## config.mk

```make
export PLATFORM = ihp-sg13g2
export DESIGN_NAME = output_pipeline
export DESIGN_NICKNAME = d
export VERILOG_FILES = /design/src/rtl/output_pipeline.sv
export SDC_FILE = /design/constraint.sdc
export NUM_CORES = 2
export LEC_CHECK = 0
export BUFFER_PORTS_ARGS = -buffer_cell sg13g2_buf_2
export CAP_MARGIN = 20
export CORE_AREA = 30 30 424 427
export DETAILED_ROUTE_END_ITERATION = 8
export DIE_AREA = 0 0 454 457
export GPL_ROUTABILITY_DRIVEN = 0
export PLACE_DENSITY_LB_ADDON = 0.08
export REMOVE_ABC_BUFFERS = 1
export SYNTH_ARGS = -nofsm -noshare
export SYNTH_HDL_FRONTEND = slang
export SYNTH_SLANG_ARGS = --single-unit
```

## constraint.sdc

```tcl
create_clock -name clock -period 17.37 [get_ports clock]
set_input_delay 0.8685 -clock clock [delete_from_list [all_inputs] [get_ports clock]]
set_output_delay 0.8685 -clock clock [all_outputs]
set_load 0.02 [all_outputs]
```

## src/rtl/output_pipeline.sv

```systemverilog
// Histogram-equalisation output stage: fetches 16-pixel words, remaps each pixel through the CDF table, writes them back.
// Define OUTPUT_PIPELINE_BYPASS_EN to copy pixels through unchanged with identical cycle timing.

module output_pipeline_lane (
  input  logic       clock,
  input  logic       rst,
  input  logic       i_clr,
  input  logic       i_we,
  input  logic [7:0] i_d,
  output logic [7:0] o_q
);
  logic [7:0] r_q;

  always_ff @(posedge clock or posedge rst)
    if (rst)       r_q <= '0;
    else if (i_clr) r_q <= '0;
    else if (i_we)  r_q <= i_d;

  assign o_q = r_q;
endmodule

module output_pipeline #(
  parameter logic [14:0] ADDRESS_OF_LAST = 15'd3,
  parameter int          SCALE_SHIFT     = 24
) (
  input  logic         clock,
  input  logic         rst,
  input  logic         start,
  input  logic         cdf_valid,
  input  logic [19:0]  cdf_min,
  input  logic [23:0]  scale_recip,
  input  logic         inputBaseOffset,
  input  logic         outputBaseOffset,
  output logic [15:0]  m3ReadAddr,
  input  logic [127:0] m3ReadBus,
  output logic [15:0]  m2ReadAddr,
  input  logic [127:0] m2ReadBus,
  output logic         m4WE,
  output logic [15:0]  m4WriteAddr,
  output logic [127:0] m4WriteBus,
  output logic         done,
  output logic         map_err
);
  localparam int NUM_LANES = 16;
  localparam int IDX_W     = 4;

  typedef enum logic [2:0] {IDLE, FETCH, MAP, DRAIN, WRITE, DONE} state_t;

  state_t                      r_state, w_next;
  logic [14:0]                 r_word_cnt;
  logic [IDX_W-1:0]            r_k, r_m2_idx;
  logic                        r_drain, r_m2_vld, r_map_err;
  logic [NUM_LANES-1:0][7:0]   r_pix, w_m3_px, w_lanes;
  logic [7:0]                  w_lane_d;
  logic [15:0]                 w_m2_addr;
  logic                        w_bad, w_last, w_unused;

  assign w_m3_px = m3ReadBus;
  assign w_last  = (r_word_cnt == ADDRESS_OF_LAST);

`ifdef OUTPUT_PIPELINE_BYPASS_EN
  assign w_lane_d  = r_pix[r_m2_idx];
  assign w_bad     = 1'b0;
  assign w_m2_addr = '0;
  assign w_unused  = &{1'b0, m2ReadBus, cdf_min, scale_recip};
`else
  logic [15:0] w_tag;
  logic [19:0] w_cdf, w_diff;
  logic [43:0] w_prod;
  logic [44:0] w_rnd, w_q;
  logic [7:0]  w_sat, w_cur_px;

  assign w_tag  = m2ReadBus[35:20];
  assign w_cdf  = m2ReadBus[19:0];
  assign w_diff = w_cdf - cdf_min;
  assign w_prod = 44'(w_diff) * 44'(scale_recip);
  // Extra headroom bit so the rounding add cannot wrap a near-full product
  assign w_rnd  = {1'b0, w_prod} + (45'd1 << (SCALE_SHIFT - 1));
  assign w_q    = w_rnd >> SCALE_SHIFT;
  assign w_sat  = (|w_q[44:8]) ? 8'hFF : w_q[7:0];
  assign w_bad  = (w_tag != 16'hAAAA);
  assign w_lane_d = (w_bad || (w_cdf < cdf_min)) ? 8'h00 : w_sat;

  // Source word is on the bus only during MAP cycle 0; later pixels come from the captured copy
  assign w_cur_px  = (r_k == '0) ? w_m3_px[0] : r_pix[r_k];
  assign w_m2_addr = {8'h00, w_cur_px};
  assign w_unused  = &{1'b0, m2ReadBus[127:36]};
`endif

  always_ff @(posedge clock or posedge rst)
    if (rst) r_state <= IDLE;
    else     r_state <= w_next;

  always_comb begin
    w_next      = r_state;
    m3ReadAddr  = '0;
    m2ReadAddr  = '0;
    m4WE        = 1'b0;
    m4WriteAddr = '0;
    done        = 1'b0;
    if (!start) w_next = IDLE;
    else begin
      case (r_state)
        IDLE:    if (cdf_valid) w_next = FETCH;
        FETCH:   w_next = MAP;
        MAP:     if (r_k == 4'd15) w_next = DRAIN;
        DRAIN:   if (r_drain) w_next = WRITE;
        WRITE:   w_next = w_last ? DONE : FETCH;
        DONE:    w_next = DONE;
        default: w_next = IDLE;
      endcase
    end
    case (r_state)
      FETCH: m3ReadAddr = {inputBaseOffset, r_word_cnt};
      MAP:   m2ReadAddr = w_m2_addr;
      WRITE: begin
        m4WE        = start;
        m4WriteAddr = {outputBaseOffset, r_word_cnt};
      end
      DONE:  done = 1'b1;
      default: ;
    endcase
  end

  always_ff @(posedge clock or posedge rst)
    if (rst) begin
      r_word_cnt <= '0;
      r_k        <= '0;
      r_drain    <= 1'b0;
      r_m2_vld   <= 1'b0;
      r_m2_idx   <= '0;
      r_pix      <= '0;
    end else if (!start) begin
      r_word_cnt <= '0;
      r_k        <= '0;
      r_drain    <= 1'b0;
      r_m2_vld   <= 1'b0;
      r_m2_idx   <= '0;
      r_pix      <= '0;
    end else begin
      r_k      <= (r_state == MAP) ? r_k + 4'd1 : '0;
      r_drain  <= (r_state == DRAIN) ? ~r_drain : 1'b0;
      r_m2_vld <= (r_state == MAP);
      r_m2_idx <= r_k;
      if (r_state == MAP && r_k == '0) r_pix <= w_m3_px;
      if (r_state == WRITE && !w_last) r_word_cnt <= r_word_cnt + 15'd1;
    end

  always_ff @(posedge clock or posedge rst)
    if (rst)                                          r_map_err <= 1'b0;
    else if (r_state == IDLE && w_next == FETCH)      r_map_err <= 1'b0;
    else if (start && r_m2_vld && w_bad)              r_map_err <= 1'b1;

  assign map_err = r_map_err;

  genvar gi;
  generate
    for (gi = 0; gi < NUM_LANES; gi++) begin : g_lane
      output_pipeline_lane u_lane (
        .clock (clock),
        .rst   (rst),
        .i_clr (!start),
        .i_we  (r_m2_vld && (r_m2_idx == IDX_W'(gi))),
        .i_d   (w_lane_d),
        .o_q   (w_lanes[gi])
      );
    end
  endgenerate

  assign m4WriteBus = w_lanes;
endmodule
```

## ihp-sg13g2_excerpts/config.mk

```make
# Excerpt of ihp-sg13g2/config.mk
# A value set with ?= is a default, which the design's own settings replace.
export DONT_USE_CELLS += \
sg13g2_lgcp_1 \
sg13g2_sighold \
sg13g2_slgcp_1 \
sg13g2_dfrbp_2
export IO_PLACER_V ?= Metal2
export IO_PLACER_H ?= Metal3
export MIN_ROUTING_LAYER    ?= Metal2
export MAX_ROUTING_LAYER    ?= Metal5
```

## ihp-sg13g2_excerpts/tech.lef

```lef
# Excerpt of ihp-sg13g2/lef/sg13g2_tech.lef
LAYER Metal1
  TYPE ROUTING ;
  DIRECTION HORIZONTAL ;
  PITCH 0.42 ;
  WIDTH 0.16 ;
END Metal1
LAYER Metal2
  TYPE ROUTING ;
  DIRECTION VERTICAL ;
  PITCH 0.48 ;
  WIDTH 0.20 ;
END Metal2
LAYER Metal3
  TYPE ROUTING ;
  DIRECTION HORIZONTAL ;
  PITCH 0.42 ;
  WIDTH 0.20 ;
END Metal3
LAYER Metal4
  TYPE ROUTING ;
  DIRECTION VERTICAL ;
  PITCH 0.48 ;
  WIDTH 0.20 ;
END Metal4
LAYER Metal5
  TYPE ROUTING ;
  DIRECTION HORIZONTAL ;
  PITCH 0.42 ;
  WIDTH 0.20 ;
END Metal5
# Excerpt of ihp-sg13g2/lef/sg13g2_stdcell.lef
SITE CoreSite
  CLASS CORE ;
  SIZE 0.48 BY 3.78 ;
END CoreSite
```

## ihp-sg13g2_excerpts/setRC.tcl

```tcl
# Excerpt of ihp-sg13g2/setRC.tcl
# kohm/um and pF/um, for estimates until the routed wires are extracted.
set_layer_rc -layer Metal2 -resistance 2.53519E-03 -capacitance 1.69121E-04
set_layer_rc -layer Metal3 -resistance 1.54329E-03 -capacitance 1.82832E-04
set_layer_rc -layer Metal4 -resistance 6.31424E-04 -capacitance 1.66454E-04
set_layer_rc -layer Metal5 -resistance 6.84051E-04 -capacitance 8.57431E-05
set_wire_rc -signal -resistance 2.07259E-03 -capacitance 1.73072E-04
set_wire_rc -clock -resistance 2.48603E-03 -capacitance 1.44812E-04
```

## ihp-sg13g2_excerpts/cells.lib

```liberty
/* Excerpt of the cell library that the flow read, with its values unchanged. It holds, for a
   selection of cell families, the type with the most total area after synthesis. It also covers
   part of the worst setup path after synthesis. Delay tables are given for some arcs of that path.
   Of an arc's conditions, only those that set its delay on the path are kept. Everything else is
   left out. */
/* ihp-sg13g2/lib/sg13g2_stdcell_typ_1p20V_25C.lib */
library (sg13g2_stdcell_typ_1p20V_25C) {
  delay_model : table_lookup;
  capacitive_load_unit (1,pf);
  leakage_power_unit : "1pW";
  time_unit : "1ns";
  voltage_unit : "1V";
  input_threshold_pct_fall : 50;
  input_threshold_pct_rise : 50;
  nom_temperature : 25;
  nom_voltage : 1.2;
  output_threshold_pct_fall : 50;
  output_threshold_pct_rise : 50;
  slew_lower_threshold_pct_fall : 20;
  slew_lower_threshold_pct_rise : 20;
  slew_upper_threshold_pct_fall : 80;
  slew_upper_threshold_pct_rise : 80;
  operating_conditions (sg13g2_stdcell_typ_1p20V_25C) {
    process : 1;
    temperature : 25;
    voltage : 1.2;
  }
  lu_table_template (TIMING_DELAY_7x7ds1) {
    variable_1 : input_net_transition;
    variable_2 : total_output_net_capacitance;
  }
  cell (sg13g2_a21o_1) {
    area : 12.7008;
    pin (X) {
      direction : "output";
      function : "((A1*A2)+B1)";
      timing () {
        related_pin : "A2";
        timing_sense : positive_unate;
        timing_type : combinational;
        when : "!B1";
        cell_fall (TIMING_DELAY_7x7ds1) {
          index_1 ("0.0186, 0.0966, 0.174, 0.3294, 0.6408, 1.263, 2.5074");
          index_2 ("0.001, 0.0234, 0.039, 0.0648, 0.108, 0.18, 0.3");
          values ( \
            "0.100553, 0.165033, 0.201213, 0.259171, 0.355489, 0.515701, 0.782203", \
            "0.131804, 0.196942, 0.23306, 0.291116, 0.387456, 0.548023, 0.814058", \
            "0.153553, 0.220067, 0.256482, 0.31468, 0.411171, 0.57123, 0.837844", \
            "0.18601, 0.25557, 0.292401, 0.350942, 0.447564, 0.607951, 0.87445", \
            "0.229472, 0.306266, 0.343796, 0.40263, 0.499519, 0.660145, 0.926723", \
            "0.282862, 0.371853, 0.412092, 0.472445, 0.56862, 0.728643, 0.996356", \
            "0.351107, 0.459021, 0.503041, 0.567354, 0.664991, 0.826321, 1.09324" \
          );
        }
      }
    }
    pin (A1) {
      direction : "input";
      capacitance : 0.00271758;
    }
    pin (A2) {
      direction : "input";
      capacitance : 0.00280734;
    }
    pin (B1) {
      direction : "input";
      capacitance : 0.00263163;
    }
  }
  cell (sg13g2_buf_1) {
    area : 7.2576;
    cell_leakage_power : 110.317;
    pin (X) {
      direction : "output";
      function : "A";
    }
    pin (A) {
      direction : "input";
      capacitance : 0.00226339;
    }
  }
  cell (sg13g2_buf_2) {
    area : 9.072;
    pin (X) {
      direction : "output";
      function : "A";
      timing () {
        related_pin : "A";
        timing_sense : positive_unate;
        timing_type : combinational;
        cell_rise (TIMING_DELAY_7x7ds1) {
          index_1 ("0.0186, 0.0966, 0.174, 0.3294, 0.6408, 1.263, 2.5074");
          index_2 ("0.001, 0.0468, 0.078, 0.1296, 0.216, 0.36, 0.6");
          values ( \
            "0.0560683, 0.126202, 0.169967, 0.241918, 0.362315, 0.562233, 0.895548", \
            "0.0935084, 0.164723, 0.20844, 0.280341, 0.400506, 0.601202, 0.934418", \
            "0.117733, 0.190429, 0.234213, 0.306203, 0.42641, 0.626761, 0.960431", \
            "0.152792, 0.229717, 0.272788, 0.344359, 0.46425, 0.664215, 0.997503", \
            "0.200937, 0.287749, 0.330368, 0.401223, 0.520785, 0.719891, 1.05289", \
            "0.26609, 0.368462, 0.411913, 0.48229, 0.601108, 0.800279, 1.13212", \
            "0.354724, 0.48041, 0.528316, 0.600564, 0.719995, 0.917843, 1.24889" \
          );
        }
      }
    }
    pin (A) {
      direction : "input";
      capacitance : 0.00261926;
    }
  }
  cell (sg13g2_dfrbpq_1) {
    area : 48.9888;
    cell_leakage_power : 510.516;
    pin (Q) {
      direction : "output";
      function : "IQ";
    }
    pin (CLK) {
      direction : "input";
      capacitance : 0.00276968;
    }
    pin (D) {
      direction : "input";
      capacitance : 0.00141962;
    }
    pin (RESET_B) {
      direction : "input";
      capacitance : 0.00508666;
    }
    ff (IQ,IQN) {
      clear : "RESET_B'";
      clocked_on : "CLK";
      next_state : "D";
    }
  }
  cell (sg13g2_nand2_1) {
    area : 7.2576;
    cell_leakage_power : 81.2456;
    pin (Y) {
      direction : "output";
      function : "!(A*B)";
    }
    pin (A) {
      direction : "input";
      capacitance : 0.00288593;
    }
    pin (B) {
      direction : "input";
      capacitance : 0.00297812;
    }
  }
  cell (sg13g2_nor2b_2) {
    area : 12.7008;
    pin (Y) {
      direction : "output";
      function : "!(A+!B_N)";
      timing () {
        related_pin : "A";
        timing_sense : negative_unate;
        timing_type : combinational;
        cell_fall (TIMING_DELAY_7x7ds1) {
          index_1 ("0.0186, 0.0966, 0.174, 0.3294, 0.6408, 1.263, 2.5074");
          index_2 ("0.001, 0.0468, 0.078, 0.1296, 0.216, 0.36, 0.6");
          values ( \
            "0.0200522, 0.0762119, 0.112291, 0.171912, 0.271965, 0.438044, 0.715133", \
            "0.0392955, 0.122412, 0.161426, 0.222074, 0.321781, 0.488043, 0.765435", \
            "0.0494213, 0.157155, 0.202748, 0.268606, 0.370846, 0.537196, 0.814311", \
            "0.06187, 0.209249, 0.267419, 0.347226, 0.46118, 0.633665, 0.911071", \
            "0.0779327, 0.285803, 0.365152, 0.469308, 0.611523, 0.81034, 1.10478", \
            "0.0969394, 0.391791, 0.504998, 0.648573, 0.839886, 1.09313, 1.44283", \
            "0.116019, 0.526807, 0.692118, 0.90115, 1.1668, 1.51546, 1.96978" \
          );
        }
      }
    }
    pin (A) {
      direction : "input";
      capacitance : 0.00567165;
    }
    pin (B_N) {
      direction : "input";
      capacitance : 0.00268047;
    }
  }
  cell (sg13g2_o21ai_1) {
    area : 9.072;
    cell_leakage_power : 126.64;
    pin (Y) {
      direction : "output";
      function : "!((A1+A2)*B1)";
    }
    pin (A1) {
      direction : "input";
      capacitance : 0.00337155;
    }
    pin (A2) {
      direction : "input";
      capacitance : 0.0033406;
    }
    pin (B1) {
      direction : "input";
      capacitance : 0.00320963;
    }
  }
  cell (sg13g2_xnor2_1) {
    area : 14.5152;
    cell_leakage_power : 194.767;
    pin (Y) {
      direction : "output";
      function : "!(A^B)";
    }
    pin (A) {
      direction : "input";
      capacitance : 0.00562179;
    }
    pin (B) {
      direction : "input";
      capacitance : 0.00508831;
    }
  }
}
```

== Use of the excerpt's cells after synthesis ==
{| class="wikitable"
|+ Cells by type
! cell !! number !! area of all instances (um2)
|-
| dfrbpq_1 || 277 || 13569.9
|-
| xnor2_1 || 575 || 8346.2
|-
| nand2_1 || 684 || 4964.2
|-
| o21ai_1 || 486 || 4409.0
|-
| buf_1 || 587 || 4260.2
|-
| a21o_1 || 311 || 3949.9
|-
| buf_2 || 161 || 1460.6
|-
| nor2b_2 || 1 || 12.7
|-
| other types (32) || 3479 || 36067.9
|-
| all cells || 6561 || 77040.6
|}

== Cell delays on the worst setup path before layout ==
Ideal clock, no wire load.

* Kind: input to register
* Input arrival: 0.8685 ns

{| class="wikitable"
|+ Arcs
! cell !! arc !! edges !! slew at the input (ns) !! load (pF) !! cell delay (ns)
|-
| buf_16 || A->X || fall->fall || 0.0000 || 0.0227 || 0.0581
|-
| nand2b_2 || A_N->Y || fall->fall || 0.0196 || 0.0084 || 0.1016
|-
| buf_8 || A->X || fall->fall || 0.0410 || 0.0255 || 0.0824
|-
| buf_16 || A->X || fall->fall || 0.0258 || 0.0294 || 0.0716
|-
| o21ai_1 || A2->Y || fall->rise || 0.0218 || 0.0039 || 0.0799
|-
| buf_4 || A->X || rise->rise || 0.0763 || 0.0164 || 0.1144
|-
| a21oi_1 || A1->Y || rise->fall || 0.0360 || 0.0036 || 0.0571
|-
| buf_4 || A->X || fall->fall || 0.0554 || 0.0274 || 0.0985
|-
| o21ai_1 || A2->Y || fall->rise || 0.0366 || 0.0027 || 0.0771
|-
| buf_2 || A->X || rise->rise || 0.0661 || 0.0070 || 0.0881
|-
| buf_4 || A->X || rise->rise || 0.0285 || 0.0299 || 0.0998
|-
| and3_1 || A->X || rise->rise || 0.0469 || 0.0027 || 0.1071
|-
| (+23 left out) || n/a || n/a || n/a || n/a || n/a
|-
| a221oi_1 || A1->Y || fall->rise || 0.1029 || 0.0095 || 0.2136
|-
| o21ai_1 || A1->Y || rise->fall || 0.1910 || 0.0036 || 0.1058
|-
| buf_4 || A->X || fall->fall || 0.0607 || 0.0147 || 0.0922
|-
| nor3_2 || B->Y || fall->rise || 0.0277 || 0.0058 || 0.0892
|-
| nor2b_2 || A->Y || rise->fall || 0.0786 || 0.0058 || 0.0430
|-
| nor4_2 || A->Y || fall->rise || 0.0281 || 0.0031 || 0.1269
|-
| nand4_1 || B->Y || rise->fall || 0.0965 || 0.0036 || 0.1180
|-
| buf_4 || A->X || fall->fall || 0.0848 || 0.0197 || 0.1073
|-
| or4_1 || B->X || fall->fall || 0.0320 || 0.0084 || 0.2147
|-
| buf_8 || A->X || fall->fall || 0.0594 || 0.0333 || 0.0940
|-
| buf_16 || A->X || fall->fall || 0.0293 || 0.0276 || 0.0729
|-
| a21o_1 || A2->X || fall->fall || 0.0215 || 0.0014 || 0.1030
|}

* Arrival time: 6.1664 ns
* Required time: 17.2512 ns
* Slack: 11.0848 ns

==> metrics.txt <==
outcome finished clean; TritonCTS Sinks 277; Antenna diodes 0; initial antenna violation count 0; Hold Crit Depth 2; fin crit period 8.91 ns; Reg clk slew, reported paths 0.03 ns; first-pass GRT wire length 306,000 um; top cells by area, synth dfrbpq_1 18%, xnor2_1 11%, nand2_1 6.4%; CP max stage cell a221oi_1; DR pass1 iterations 5; skew final 0.00587 ns; crit end category flip-flop; reg2reg end r_pix[90]; final wirelength 206,000 um; post-synth top area share 17.6%; # resized after CTS 0; critical path fanouts, max 8; synthesized area 77,100 sq um; instance count of the mapped netlist 6,561; startpoint types input pin; max_cap viols 0; HP Start map_err; period utilization 51.3%; Yosys reg bits 277; Post-CTS Hold Buffers 0; most frequent CP cell o21ai_1; syn avg cell area 11.7 sq um; NumNets Final 6,937; final hold vios 0; vias 45,300; Core ar. 155,000 sq um; layout cell share with drive strength beyond 1 6.90%; slowest stage delay, CP 0.56 ns; Hold Path Class flip-flop to flip-flop; relative slew slack 66.2%; top cells by count, synth 684 x nand2_1, 587 x buf_1, 575 x xnor2_1; Tapcells 0; vias in the first global route 42,600; chip height 457 um; pins over their fanout limit 0; top cell type by total area after synthesis dfrbpq_1; Layout area overhead 2.09%; final setup fails 0; average vias per placed instance 6.83; H-tree depth 3; Netlist cell types 40; die span in x 454 um; post-route ant nets 0; DR iter-0 viols 3,305; grt ovf 0; I/O pins 485; crit path kind input pin to flip-flop; root cell of the clock tree buf_16; final core occ 50.8%; Slew @ Worst Pin 0.846 ns; CTS Buffer Depth 3; CTS tree done; r2r startpoint r_state[1]; total track usage 12.3%; die area 207,000 sq um; Seq/Total Area, Yosys 17.6%; Post-Route Setup TNS 0 ns; top-count cell post-synth nand2_1; Setup Buffers After CTS 0; RSZ-0062 raised after global routing no; R2R cell count 12; Yosys warning total 1; Post-Place Worst Slack 8.34 ns; Pins Over Slew Limit 0; Rows 104; Clk Latency, worst-skew pair 0.27 ns; DP Area 76,400 sq um; port bufs 384; setup slack after layout 8.46 ns; crit path DAT 9.06 ns; WHS Endpoint map_err; required time of the critical path 17.51 ns; Fmax 112 MHz; DR WL/cell 31.1 um; fin area 78,700 sq um; Num CTS Buffers 44; Initial Utilization 49.8%; reg-to-reg slack, setup 14.81 ns; largest net degree at the start of global routing 9; post-DP HPWL 173,000 um; ys flop type dfrbpq_1; # DRC 0
==> critical path, delay by kind of cell <==
kind / cells / cell delay [ns]
buffers and inverters: 4 / 0.68
AO/OA/AOI/OAI: 18 / 4.02
AND/OR/NAND/NOR: 12 / 2.91
XOR/XNOR: 2 / 0.54
==> final cells by class <==
class                   instances  area (sq um)
repair buffers                860          6940
multi-input cells            5175         54400
flip-flops and latches        277         13600
inverters                     265          1450
fillers                      9640         76100
clock buffers                  50          2250
tie cells                       8          58.1
==> layout by cell type, fill, tap and decap left out, drive strengths merged <==
cell	netlist	final
nand4	93	93
a22oi	256	256
dfrbpq	277	277
or3	54	54
or4	31	31
tielo	1	8
nor2	523	523
and3	56	56
mux2	84	84
inv	265	265
a21o	311	311
mux4	29	29
and4	36	36
nand2	687	687
xor2	228	228
nor4	106	106
nand2b	133	133
nor2b	99	99
nand3b	28	28
a221oi	131	131
nand3	273	273
buf	843	910
o21ai	486	486
nor3	143	143
or2	90	90
and2	308	308
xnor2	575	575
a21oi	415	415
==> stage by stage <==
stage | instances | hold WS (ns)
floorplan | 5725 | 0.285
global placement | 6585 | 0.287
detailed placement | 6585 | 0.292
CTS | 6635 | 0.301
global route | 6635 | 0.312
finish | 6635 | 0.297
==> how the worst max path moves through the flow <==
| stage | endpoint | startpoint | slack [ns] |
|---|---|---|---|
| after CTS | g_lane[0].u_lane.o_q[5] | m2ReadBus[0] | 8.62 |
| final | g_lane[0].u_lane.o_q[5] | m2ReadBus[0] | 8.46 |
| after floorplan | g_lane[0].u_lane.o_q[7] | m2ReadBus[2] | 9.36 |
| after global routing | g_lane[0].u_lane.o_q[5] | m2ReadBus[0] | 7.83 |
| after detailed placement | g_lane[0].u_lane.o_q[6] | m2ReadBus[0] | 8.34 |
| after global placement | g_lane[0].u_lane.o_q[5] | m2ReadBus[0] | 8.46 |
==> per-layer routing <==
layer,vias up,GRT usage (%),routed length [um]
Metal1,22500,-,-
Metal2,21100,31.9,108000
Metal3,1633,18.4,85100
Metal4,54,0.327,12500
Metal5,-,0.0356,568
==> kinds of logic after synthesis <==
group,synth area share (%)
AOI/OAI and AO/OA,21.9
xor gates and xnor gates,15.1
buffers and inverters,11.8
DFF,17.6
muxes,3.41
other,0.00942
and+or+nand+nor,30.2
==> flip-flops by register name, summed over array words and instances (netlist names) <==
| signal | cells |
|---|---|
| r_pix | 120 |
| r_m2_vld | 1 |
| r_m2_idx | 4 |
| map_err | 1 |
| r_drain | 1 |
| r_word_cnt | 15 |
| g_lane.u_lane.o_q | 128 |
| r_k | 4 |
| r_state | 3 |
Power is not shown: default switching activity piles up to over one toggle a cycle in this logic, so the estimate is an artifact.
